$ cat src/rtl/uart_tx.sv
// UART transmitter: one start bit, 8 data bits LSB first, optional parity, 1 or 2 stop bits.
// Frame format and divisor are captured at accept so that mid-frame changes only affect later frames.
module uart_tx #(
    parameter int DIV_WIDTH   = 16,
    parameter int DEFAULT_DIV = 104
) (
    input  logic                 clk,
    input  logic                 reset,
    input  logic                 div_load,
    input  logic [DIV_WIDTH-1:0] div_value,
    input  logic                 parity_en,
    input  logic                 parity_odd,
    input  logic                 stop2,
    input  logic                 tx_valid,
    input  logic [7:0]           tx_data,
    output logic                 tx_ready,
    output logic                 txd,
    output logic                 busy,
    output logic                 frame_done
);

    typedef enum logic [2:0] {
        IDLE   = 3'd0,
        START  = 3'd1,
        DATA   = 3'd2,
        PARITY = 3'd3,
        STOP   = 3'd4
    } state_t;

    localparam logic [DIV_WIDTH-1:0] DIV_ZERO = {DIV_WIDTH{1'b0}};
    localparam logic [DIV_WIDTH-1:0] DIV_ONE  = {{(DIV_WIDTH-1){1'b0}}, 1'b1};
    localparam logic [DIV_WIDTH-1:0] DIV_RST  = DIV_WIDTH'(DEFAULT_DIV);

    function automatic logic parity_bit(input logic [7:0] data, input logic odd);
        return (^data) ^ odd;
    endfunction

    state_t               state_r, state_next_s;
    logic [DIV_WIDTH-1:0] div_r, div_eff_s, div_snap_r;
    logic [DIV_WIDTH-1:0] cnt_r, cnt_next_s;
    logic [2:0]           bit_idx_r, bit_idx_next_s;
    logic                 stop_idx_r, stop_idx_next_s;
    logic [7:0]           data_r;
    logic                 par_en_r, par_odd_r, stop2_r;
    logic                 txd_r, txd_s;
    logic                 bit_end_s, last_stop_s, ready_s, accept_s;

    // Handshake and end-of-frame decode; ready also opens in the last stop clock for back-to-back frames.
    always_comb begin
        div_eff_s   = (div_r == DIV_ZERO) ? DIV_ONE : div_r;
        bit_end_s   = (cnt_r == DIV_ZERO);
        last_stop_s = (state_r == STOP) && bit_end_s && (stop_idx_r == stop2_r);
        ready_s     = !reset && ((state_r == IDLE) || last_stop_s);
        accept_s    = tx_valid && ready_s;
    end

    // Next-state, bit-timing counter and line level decode.
    always_comb begin
        state_next_s    = state_r;
        cnt_next_s      = cnt_r;
        bit_idx_next_s  = bit_idx_r;
        stop_idx_next_s = stop_idx_r;
        txd_s           = 1'b1;
        case (state_r)
            IDLE: begin
                txd_s = 1'b1;
                if (accept_s) begin
                    state_next_s = START;
                    cnt_next_s   = div_eff_s - DIV_ONE;
                end else begin
                    state_next_s = IDLE;
                end
            end
            START: begin
                txd_s = 1'b0;
                if (bit_end_s) begin
                    state_next_s   = DATA;
                    cnt_next_s     = div_snap_r - DIV_ONE;
                    bit_idx_next_s = 3'd0;
                end else begin
                    cnt_next_s = cnt_r - DIV_ONE;
                end
            end
            DATA: begin
                txd_s = data_r[bit_idx_r];
                if (bit_end_s) begin
                    cnt_next_s = div_snap_r - DIV_ONE;
                    if (bit_idx_r == 3'd7) begin
                        stop_idx_next_s = 1'b0;
                        if (par_en_r) begin
                            state_next_s = PARITY;
                        end else begin
                            state_next_s = STOP;
                        end
                    end else begin
                        bit_idx_next_s = bit_idx_r + 3'd1;
                    end
                end else begin
                    cnt_next_s = cnt_r - DIV_ONE;
                end
            end
            PARITY: begin
                txd_s = parity_bit(data_r, par_odd_r);
                if (bit_end_s) begin
                    state_next_s    = STOP;
                    stop_idx_next_s = 1'b0;
                    cnt_next_s      = div_snap_r - DIV_ONE;
                end else begin
                    cnt_next_s = cnt_r - DIV_ONE;
                end
            end
            STOP: begin
                txd_s = 1'b1;
                if (last_stop_s) begin
                    if (accept_s) begin
                        state_next_s = START;
                        cnt_next_s   = div_eff_s - DIV_ONE;
                    end else begin
                        state_next_s = IDLE;
                    end
                end else if (bit_end_s) begin
                    stop_idx_next_s = 1'b1;
                    cnt_next_s      = div_snap_r - DIV_ONE;
                end else begin
                    cnt_next_s = cnt_r - DIV_ONE;
                end
            end
            default: begin
                state_next_s = IDLE;
                cnt_next_s   = DIV_ZERO;
                txd_s        = 1'b1;
            end
        endcase
    end

    // State, counters, frame snapshots and the registered line driver.
    always_ff @(posedge clk) begin
        if (reset) begin
            state_r    <= IDLE;
            cnt_r      <= DIV_ZERO;
            bit_idx_r  <= 3'd0;
            stop_idx_r <= 1'b0;
            data_r     <= 8'h00;
            div_snap_r <= DIV_ONE;
            par_en_r   <= 1'b0;
            par_odd_r  <= 1'b0;
            stop2_r    <= 1'b0;
            txd_r      <= 1'b1;
        end else begin
            state_r    <= state_next_s;
            cnt_r      <= cnt_next_s;
            bit_idx_r  <= bit_idx_next_s;
            stop_idx_r <= stop_idx_next_s;
            txd_r      <= txd_s;
            if (accept_s) begin
                data_r     <= tx_data;
                div_snap_r <= div_eff_s;
                par_en_r   <= parity_en;
                par_odd_r  <= parity_odd;
                stop2_r    <= stop2;
            end
        end
    end

    // Divisor register; a new value is only picked up by the next accepted frame.
    always_ff @(posedge clk) begin
        if (reset) begin
            div_r <= DIV_RST;
        end else if (div_load) begin
            div_r <= div_value;
        end
    end

    assign tx_ready   = ready_s;
    assign txd        = txd_r;
    assign busy       = (state_r != IDLE);
    assign frame_done = last_stop_s && !reset;

endmodule

$ cat config.mk
export PLATFORM = asap7
export DESIGN_NAME = uart_tx
export DESIGN_NICKNAME = d
export VERILOG_FILES = /design/src/rtl/uart_tx.sv
export SDC_FILE = /design/constraint.sdc
export NUM_CORES = 1
export LEC_CHECK = 0
export ABC_AREA = 1
export BUFFER_PORTS_ARGS = -buffer_cell BUFx4_ASAP7_75t_R
export CORE_UTILIZATION = 30
export CORNER = TC
export CTS_BUF_LIST = BUFx8_ASAP7_75t_R BUFx16f_ASAP7_75t_R
export DETAILED_ROUTE_END_ITERATION = 10
export GPL_ROUTABILITY_DRIVEN = 0
export GPL_TIMING_DRIVEN = 1
export SYNTH_ARGS = -nofsm -noshare
export SYNTH_HDL_FRONTEND = slang
export SYNTH_SLANG_ARGS = --single-unit
export TNS_END_PERCENT = 20
$ cat constraint.sdc
# times in ps, capacitances in fF
create_clock -name clk -period 800 [get_ports clk]
set_input_delay 40 -clock clk [delete_from_list [all_inputs] [get_ports clk]]
set_output_delay 40 -clock clk [all_outputs]
set_load 1 [all_outputs]
Yosys cells after proc, flatten, opt, wreduce, memory -nomap -nowiden. Cells that the tools add are included.

Flip-flop bits (word level): 67. Memories kept: 0. ROM bits: 0. Output and inout bits: 4. Latch bits: 0. Memory bits (writable): 0.

Shifts and indexed selects: 0. Reductions and logical operators: 18. Div/mod/pow operators: 0. Multiplexer cells: 26. $lt $le $gt $ge: 1. Add/sub/neg operators: 4. Equality and inequality tests: 14. Multipliers: 0. Bitwise gates (word level): 1.

Operators by type and width (number): $mux 16 (4); $pmux 16 s3 (1); $sub 16x1->16 const B (3); $logic_not 16->1 (2); $mux 3 (9); $ne 2x2->1 const B (8); $pmux 3 s5 (1); $reduce_xor 8->1 (1); $mux 1 (7); $eq 3x2->1 const B (2); $eq 3x3->1 const B (2); $pmux 1 s3 (2); $pmux 3 s2 (1); $reduce_and 6->1 (1); $reduce_bool 3->1 (2); $logic_and 1x1->1 (5); $reduce_and 5->1 (1); $lt 3x4->1 const B (1); $reduce_and 4->1 (1); $add 3x1->3 const B (1); $bmux 1 s3 (1); $eq 3x1->1 const B (1); $logic_not 3->1 (1); $reduce_or 3->1 (1); other kinds (5) (5).

Longest topological paths before layout. Gate-level depths: netlist of the first run.

Depth after elaboration: 9. Depth in mapped cells: 14. Gate-level depth less buffers: 13.

Least setup slack after synthesis of the first run. Ideal clock, no wire load.

Path kind: register -> register. From: register state_r[2]. To: register cnt_r[12]. Path slack: 470.7 ps. Data required time: 778.5 ps. Cell stages (with the launch flop): 12. Arrival: 307.8 ps. Library setup time: 21.5 ps. Clock period less this slack: 329.3 ps. Path through: DFFHQNx1 INVx2 AND3x1 AND2x2 AO21x2 AND3x1 BUFx6f INVx3 BUFx6f OA21x2 AO21x1 AOI21x1.

Word-level cells in the longest chain between the ends: 9. Elaborated cells between the ends (all ways): 14. Those cells by class: eq/ne: 4; mux: 3; reduce/logical: 7.

Ends and longest elaborated chain: start: declaration (RTL line 38) `state_t state_r, state_next_s;`; start signal: assignment (RTL line 150) `state_r <= state_next_s;`; $eq 3x3->1 (RTL line 52, 64); $logic_and 1x1->1 (2 in a row) (RTL line 52) `last_stop_s = (state_r == STOP) && bit_end_s && (stop_idx_r == stop2_r);`; $logic_or 1x1->1 (RTL line 53) `ready_s = !reset && ((state_r == IDLE) || last_stop_s);`; $logic_and 1x1->1 (RTL line 53); $logic_and 1x1->1 (RTL line 54) `accept_s = tx_valid && ready_s;`; $mux 16; $mux 16 (RTL line 114) `if (last_stop_s) begin`; $pmux 16 s3 (*) (RTL line 64) `case (state_r)`; end signal: assignment (RTL line 151) `cnt_r <= cnt_next_s;`; end: declaration (RTL line 40) `logic [DIV_WIDTH-1:0] cnt_r, cnt_next_s;`.

Every way passes the cells marked *; elsewhere a longest branch is shown, timed or not. A chain may end at the register's enable or synchronous reset.

Final worst setup path of the first run.
From: register cnt_r[2]. To: register cnt_r[15].

Word-level cells in the longest chain between the ends: 9. Elaborated cells between the ends (all ways): 11. Those cells by class: add/sub: 1; mux: 4; reduce/logical: 6.

Ends and longest elaborated chain (RTL line): parallel branches: the longest is 8 deep, another holds $sub 16x1->16; $pmux 16 s3 (*) (64).

Every way passes the cells marked *.

==> impl_metrics.py, run 1 <==
metrics = {
    "setup_path": {
        "timing.critical_path.buf_inv": 2,
        "cp_slowest_stage_delay_ps": 65,
        "cp_cell_sequence": "NAND2x1 > NOR2x1 > NAND2x1 > NOR2x2 > AO21x2 > AND3x1 > BUFx3 > NOR2x2 > INVx1 > OA22x2 > AOI21x1",
        "cp_top_family": "simple AND/OR/NAND/NOR gates",
        "worstPathMaxFanout": 34,
        "critical_path_cell_count": 11,
        "worstSetupPathType": "register to register",
        "cp.required_ps": 835,
        "reg2regPathDepth": 11,
        "crit_arrival_ps": 468,
        "worstSetupEndpointType": "register",
        "setup.worst_path.start_class": "register",
        "slowest_stage": "DFFHQNx1",
    },
    "placed_design": {
        "placed_area_um2": 64.9,
        "pre_cts_slack_ps": 377,
        "placed_cells": 614,
        "placement.io_buffers": 34,
        "dp.final_hpwl_um": 908,
    },
    "logic_synthesis": {
        "synth_seq_area_share_pct": 32.6,
        "syn_area_um2": 60.0,
        "yosys_register_bits": 67,
        "synth.distinct_cells": 37,
        "syn_inst": 493,
        "yosys_warnings": 1,
        "async_reset_ff_share_pct": 0,
        "synth_area_per_cell_um2": 0.122,
        "syn_nets": 524,
        "synthFlopType": "DFFHQNx1",
    },
    "grt": {
        "grt_util_all_layers_pct": 5.49,
        "grtUsagem2_pct": 13.9,
        "m3_usage_pct": 10.2,
        "m4_usage_pct": 0.825,
        "grt_pass1_wl_um": 1870,
        "first_global_vias": 3842,
        "grt_max_degree": 44,
        "top_usage_layer": "M2",
        "overflow": 0,
    },
    "cts": {
        "cts.sinks": 67,
        "ctsResizeCount": 0,
        "cts.clk_slew.worst_paths_ps": 15,
        "clockBufferDepth": 2,
        "root_buffer": "BUFx8",
        "insertion_delay_ps": 53,
        "cts_setup_buffers": 0,
        "numCtsBuffers": 9,
        "h-tree-depth": 3,
        "cts_tree": "done",
        "holdBufCountCts": 0,
    },
    "routing": {
        "ant_nets": 0,
        "routed_wl_um": 1140,
        "routed-via-count": 4126,
        "via_per_inst": 6.55,
        "drt_iter0_drc": 97,
        "drt_pass1_iterations": 3,
        "post_drt_wl_per_cell_um": 1.81,
        "drc": 0,
    },
    "finish": {
        "fin_cells": 630,
        "area_growth_pct": 11.9,
        "layout.cells.most_common": "INVx1",
        "fillerInstances": 916,
        "drive_gt1_share_pct": 33.8,
        "antenna_cells": 0,
        "final_core_util_pct": 33.9,
        "final_area_um2": 67.1,
        "nets": 552,
        "most-common-layout-cells": "77 x INVx1, 67 x DFFHQNx1, 61 x OA21x2, 44 x NAND2x1, 40 x AOI21x1",
    },
    "die": {
        "initial_utilization_pct": 30.3,
        "die_area_um2": 260,
        "fp.dieH_um": 16.1,
        "ioPinCount": 35,
        "core_um2": 198,
        "fp.dieW_um": 16.1,
        "rows": 52,
    },
    "worst_hold_path": {
        "worstHoldPathCells": 3,
        "hold_class": "input port to register",
    },
    "sta": {
        "setup_tns_ps": 0,
        "fin_crit_sh_pct": 54.1,
        "worstMarginPinSlew_ps": 168,
        "skew_ps": 3.26,
        "slew_headroom_pct": 47.6,
        "hold_ws_ps": 16.0,
        "setup_viol": 0,
        "period_needed_ps": 433,
        "max_freq_mhz": 2310,
        "hold_viol": 0,
        "rsz0062_at_grt": "no",
        "worst_slack_ps": 367,
        "slew_violations": 0,
    },
    "pwr": {
        "total_power_mw": 0.545,
        "vdd_drop_max_mv": 1.74,
        "p_leak_nw": 56.8,
        "power_density_mw_per_mm2": 8120,
    },
    "job": {
        "cap_violations": 0,
    },
    "status": {
        "status": "complete, no violations",
    },
}
per-layer routing:
metal  part of all wire (%)  wire length [um]  vias up
M1                        -                 -     1696
M2                       45               514     2232
M3                       46               529      168
M4                      6.0                69       30
M5                      2.5                28        0
M6                        0                 0        0
M7                        0                 0        -
cells by family after synthesis:
group                     count (synthesis)  share of synthesized area (%)
AOI/OAI and AO/OA                       180                           32.7
xor gates and xnor gates                 15                           4.01
buffers and inverters                    96                           8.66
DFF                                      67                           32.6
and+or+nand+nor                         135                           22.1
synthesized netlist by cell type, types with 13 or more instances:
cell,instances,share of area (%)
OAI21x1,22,4.3
NOR2x1,23,3.4
AOI21x1,40,7.8
XOR2x2,13,3.5
DFFHQNx1,67,33
AO21x1,32,4.7
INVx1,74,5.4
OA211x2,14,2.7
AND2x2,17,2.5
OA21x2,61,10
AND3x1,13,1.9
NAND2x1,44,6.4
final cells by class:
type | count | area (um2) | area share, %
clock inverter | 5 | 0.248 | 0.369
tap | 104 | 3.03 | 4.52
clock buffer | 11 | 1.92 | 2.87
sequential | 67 | 19.5 | 29.1
inverter | 77 | 3.46 | 5.15
timing repair buffer | 36 | 3.65 | 5.43
multi-input combinational | 330 | 35.2 | 52.5
sequential cells by signal (all words and copies together) (netlist names), 3 cells and up:
| name | count |
|---|---|
| data_r | 8 |
| div_snap_r | 16 |
| bit_idx_r | 3 |
| cnt_r | 16 |
| state_r | 3 |
| div_r | 16 |
worst min-delay path: stages:
cell	delay [ps]
BUFx4	22
AOI21x1	12
OAI21x1	8
worst paths after layout:
| check | from | to | slack, ps |
|---|---|---|---|
| hold reg to reg | div_snap_r[6] | div_snap_r[6] | 54 |
| hold / removal | div_value[3] | div_r[3] | 16 |
| setup / recovery | cnt_r[2] | cnt_r[15] | 367 |
| setup reg to reg | cnt_r[2] | cnt_r[15] | 367 |
power by group:
part / switching, mW / total [mW] / internal (mW)
logic: 0.185 / 0.308 / 0.122
clock network: 0.0361 / 0.0838 / 0.0477
registers: 0.0175 / 0.153 / 0.136
total: 0.239 / 0.545 / 0.306
Note: power is estimated with default switching activity, not from simulation.
==> inputs of run 2 (changes only) <==
clock period = 370 ps   (was 800 ps; I/O delays follow)
==> impl_metrics.py, run 2 (same netlist as run 1, synthesis figures left out) <==
metrics = {
    "die": {
        "core_um2": 198,
        "initial_utilization_pct": 30.3,
        "fp.dieH_um": 16.1,
        "die_area_um2": 260,
        "rows": 52,
        "fp.dieW_um": 16.1,
        "ioPinCount": 35,
    },
    "placed_design": {
        "placement.io_buffers": 34,
        "dp.final_hpwl_um": 916,
        "pre_cts_slack_ps": 25.3,
    },
    "sta": {
        "worst_slack_ps": 19.5,
        "setup_viol": 0,
        "setup_tns_ps": 0,
        "period_needed_ps": 350,
        "skew_ps": 3.30,
        "max_freq_mhz": 2850,
        "slew_headroom_pct": 50.2,
        "worstMarginPinSlew_ps": 160,
        "hold_viol": 0,
        "slew_violations": 0,
        "fin_crit_sh_pct": 94.7,
        "rsz0062_at_grt": "no",
    },
    "cts": {
        "h-tree-depth": 3,
        "root_buffer": "BUFx8",
        "cts.clk_slew.worst_paths_ps": 16,
        "clockBufferDepth": 2,
        "insertion_delay_ps": 53,
        "ctsResizeCount": 0,
        "cts_tree": "done",
        "cts.sinks": 67,
        "numCtsBuffers": 9,
    },
    "finish": {
        "most-common-layout-cells": "76 x INVx1, 67 x DFFHQNx1, 61 x OA21x2, 44 x NAND2x1, 40 x AOI21x1",
        "antenna_cells": 0,
        "fillerInstances": 924,
        "nets": 587,
        "ff_latch_area_um2": 19.5,
        "drive_gt1_share_pct": 38.1,
        "area_growth_pct": 17.4,
        "multiInputGateArea_um2": 35.2,
        "layout.cells.most_common": "INVx1",
        "reg_top3": "cnt_r: 16 flops, div_r: 16 flops, div_snap_r: 16 flops",
    },
    "grt": {
        "m4_usage_pct": 1.29,
        "grtUsagem2_pct": 13.4,
        "top_usage_layer": "M2",
        "grt_max_degree": 44,
        "m3_usage_pct": 10.6,
        "grt_pass1_wl_um": 1900,
        "first_global_vias": 4028,
        "overflow": 0,
        "grt_util_all_layers_pct": 5.52,
    },
    "setup_path": {
        "worst-r2r-setup-slack_ps": 20,
        "worstSetupPathType": "register to register",
        "worstPathMaxFanout": 18,
        "cp.required_ps": 406,
        "worstSetupEndpointType": "register",
        "crit_arrival_ps": 386,
        "setup.worst_path.start_class": "register",
    },
    "pwr": {
        "vdd_drop_max_mv": 3.28,
        "p_sw_mw": 0.525,
        "p_sw_share_pct": 42.5,
        "seqPwrFrac_pct": 26.5,
        "pwr-share-comb_pct": 56.3,
        "intPower_mw": 0.711,
        "power_density_mw_per_mm2": 17600,
        "clkPwrFrac_pct": 17.2,
        "p_leak_nw": 61.4,
    },
    "job": {
        "cap_violations": 0,
    },
    "routing": {
        "routed-via-count": 4295,
        "ant_nets": 0,
        "drt_pass1_iterations": 3,
        "drt_iter0_drc": 52,
        "routed_wl_um": 1150,
        "post_drt_wl_per_cell_um": 1.72,
        "via_per_inst": 6.46,
        "drc": 0,
    },
    "status": {
        "status": "complete, no violations",
    },
    "worst_hold_path": {
        "hold_class": "input port to register",
    },
}
## run 2: area by class of cell
class,count,share of cell area [%]
Timing Repair Buffer,71,9.26
Clock buffer,12,3.40
Tap cell,104,4.31
Clock inverter,4,0.311
Sequential cell,67,27.8
Multi-Input combinational cell,330,50.1
Inverter,77,4.91
## run 2: timing repair
item,in CTS,in global routing
setup buffers,0,0
hold buffers,21,0
hold endpoints to repair,19,0
## run 2: power by group through the flow
stage | logic [mW] | clock network (mW) | registers [mW]
after floorplan | 0.609 | 0 | 0.333
after global placement | 0.690 | 0 | 0.334
after detailed placement | 0.694 | 0 | 0.335
after CTS | 0.699 | 0.215 | 0.328
after global routing | 0.732 | 0.222 | 0.330
final | 0.696 | 0.213 | 0.327
## run 2: stage by stage
| step | instances | power, mW | util (%) | cell area [um2] | hold slack, ps |
|---|---|---|---|---|---|
| after floorplan | 493 | 0.942 | - | 60.0 | 26.4 |
| after global placement | 628 | 1.02 | 33.5 | 66.3 | 51.1 |
| after detailed placement | 628 | 1.03 | 33.5 | 66.3 | 51.8 |
| after CTS | 665 | 1.24 | 35.6 | 70.4 | 3.57 |
| after global routing | 665 | 1.28 | 35.6 | 70.4 | 1.62 |
| final | 665 | 1.24 | 35.6 | 70.4 | 3.90 |
## run 2: final timing paths
path | end | cells after the start | from
min | div_r[0] | 2 | div_value[0]
max | cnt_r[14] | 11 | cnt_r[1]
min reg2reg | div_snap_r[5] | 1 | div_snap_r[5]
max reg2reg | cnt_r[14] | 11 | cnt_r[1]
## run 2: per-layer routing
layer	wire (um)	vias to the layer above
M7	0	-
M5	27	0
M6	0	0
M1	-	1766
M2	496	2314
M3	546	185
M4	77	30
## run 2: critical path, cell delays in order, from the launching register on
cell,delay [ps]
DFFHQNx1,63
NAND2x1,15
NOR2x1,14
NAND2x1,14
NOR2x2,29
AO21x2,29
AND3x1,48
BUFx3,50
AOI21x1,20
AOI21x1,18
OAI21x1,15
AOI21x1,12
==> inputs of run 3 (changes only) <==
CORE_ASPECT_RATIO = 1.75   (was default)
==> impl_metrics.py, run 3 (same netlist as run 1, synthesis figures left out) <==
metrics = {
    "status": {
        "status": "complete, no violations",
    },
    "sta": {
        "hold_ws_ps": 3.41,
        "max_freq_mhz": 2850,
        "hold_viol": 0,
        "worstMarginPinSlew_ps": 163,
        "fin_crit_sh_pct": 95.0,
        "setup_viol": 0,
        "slew_violations": 0,
        "period_needed_ps": 351,
        "skew_ps": 3.54,
        "slew_headroom_pct": 49.2,
        "worst_slack_ps": 18.6,
        "setup_tns_ps": 0,
        "rsz0062_at_grt": "no",
    },
    "pwr": {
        "total_power_mw": 1.22,
        "vdd_drop_max_mv": 3.56,
        "p_leak_nw": 61.5,
        "power_density_mw_per_mm2": 17100,
    },
    "setup_path": {
        "worstSetupPathType": "register to register",
        "slowest_stage": "DFFHQNx1",
        "setup.worst_path.start_class": "register",
        "cp_slowest_stage_delay_ps": 64,
        "worstSetupEndpointType": "register",
        "worstPathMaxFanout": 9,
        "cp_common_cell": "NOR2x2",
        "cp.required_ps": 406,
        "crit_arrival_ps": 387,
        "cp_cell_sequence": "NAND2x1 > NOR2x1 > NAND2x1 > NOR2x2 > BUFx3 > AOI21x1 > NAND2x2 > NOR2x2 > NAND2x2 > NOR2x2 > NOR2x1 > OAI21x1 > AOI21x1",
    },
    "grt": {
        "overflow": 0,
        "grt_pass1_wl_um": 2040,
        "first_global_vias": 4363,
        "grt_max_degree": 43,
        "grt_util_all_layers_pct": 6.07,
    },
    "routing": {
        "ant_nets": 0,
        "top_layer": "M5",
        "routed-via-count": 4244,
        "post_drt_wl_per_cell_um": 1.80,
        "routed_wl_um": 1260,
        "dr_wl_m4_um": 42,
        "drt_pass1_iterations": 2,
        "drt_iter0_drc": 39,
        "wl_m3_um": 762,
        "wl_m2_um": 417,
        "via_per_inst": 6.04,
        "drc": 0,
    },
    "placed_design": {
        "placed_cells": 666,
        "placement.io_buffers": 34,
        "placed_area_um2": 67.8,
        "dp.final_hpwl_um": 1030,
        "pre_cts_slack_ps": 24.8,
    },
    "cts": {
        "cts.clk_slew.worst_paths_ps": 16,
        "clockBufferDepth": 2,
        "cts.sinks": 67,
        "numCtsBuffers": 9,
        "insertion_delay_ps": 55,
        "cts_tree": "done",
        "root_buffer": "BUFx8",
        "h-tree-depth": 3,
    },
    "finish": {
        "layout.cells.most_common": "INVx1",
        "ff_latch_area_um2": 19.5,
        "fillerInstances": 952,
        "final_area_um2": 71.4,
        "area_growth_pct": 19.1,
        "drive_gt1_share_pct": 39.2,
        "most-common-layout-cells": "74 x INVx1, 67 x DFFHQNx1, 61 x OA21x2, 44 x NAND2x1, 40 x AOI21x1",
        "final_core_util_pct": 36.6,
        "antenna_cells": 0,
        "fin_cells": 703,
        "multiInputGateArea_um2": 35.2,
        "nets": 593,
        "reg_top3": "cnt_r: 16 flops, div_r: 16 flops, div_snap_r: 16 flops",
    },
    "die": {
        "die_area_um2": 263,
        "rows": 68,
        "ioPinCount": 35,
        "fp.dieH_um": 20.7,
        "core_um2": 195,
        "initial_utilization_pct": 30.7,
        "fp.dieW_um": 12.7,
    },
    "job": {
        "cap_violations": 0,
    },
    "worst_hold_path": {
        "hold_class": "input port to register",
    },
}
==> run 3: metal layers <==
metal  track usage (%)  vias to the layer above
M1                   -                     1778
M2                10.2                     2309
M3                15.2                      120
M4               0.947                       37
M5                2.53                        0
M6                   0                        0
M7                   0                        -
==> run 3: layout make-up <==
| class | count | share of cell area (%) |
|---|---|---|
| Multi-Input combinational cell | 330 | 49.3 |
| Sequential cell | 67 | 27.4 |
| Timing Repair Buffer | 77 | 9.94 |
| Tap cell | 136 | 5.55 |
| Inverter | 77 | 4.84 |
| Clock buffer | 10 | 2.45 |
| Clock inverter | 6 | 0.510 |
==> run 3: final timing paths <==
| path | cells after the start | endpoint | slack, ps | startpoint |
|---|---|---|---|---|
| min | 2 | data_r[0] | 3 | tx_data[0] |
| min reg2reg | 1 | div_snap_r[6] | 53 | div_snap_r[6] |
| max reg2reg | 13 | cnt_r[8] | 19 | cnt_r[1] |
| max | 13 | cnt_r[8] | 19 | cnt_r[1] |
==> run 3: worst max-delay path, delay by kind of cell (launching register included) <==
family,cells,cell delay [ps]
AO/OA/AOI/OAI,3,52
buffers and inverters,1,36
flip-flops,1,64
AND/OR/NAND/NOR,9,176
==> run 3: timing repair <==
item	4_1_cts	5_1_grt
hold endpoints to repair	19	0
resized for setup	0	0
setup buffers	0	0
hold buffers	21	0
setup endpoints to repair	0	0
==> run 3: power by group <==
group | internal [mW] | leakage, nW | switching (mW) | total (mW)
clock | 0.0956 | 2.72 | 0.0823 | 0.178
combinational | 0.296 | 43.8 | 0.420 | 0.716
sequential | 0.293 | 15.0 | 0.0346 | 0.328
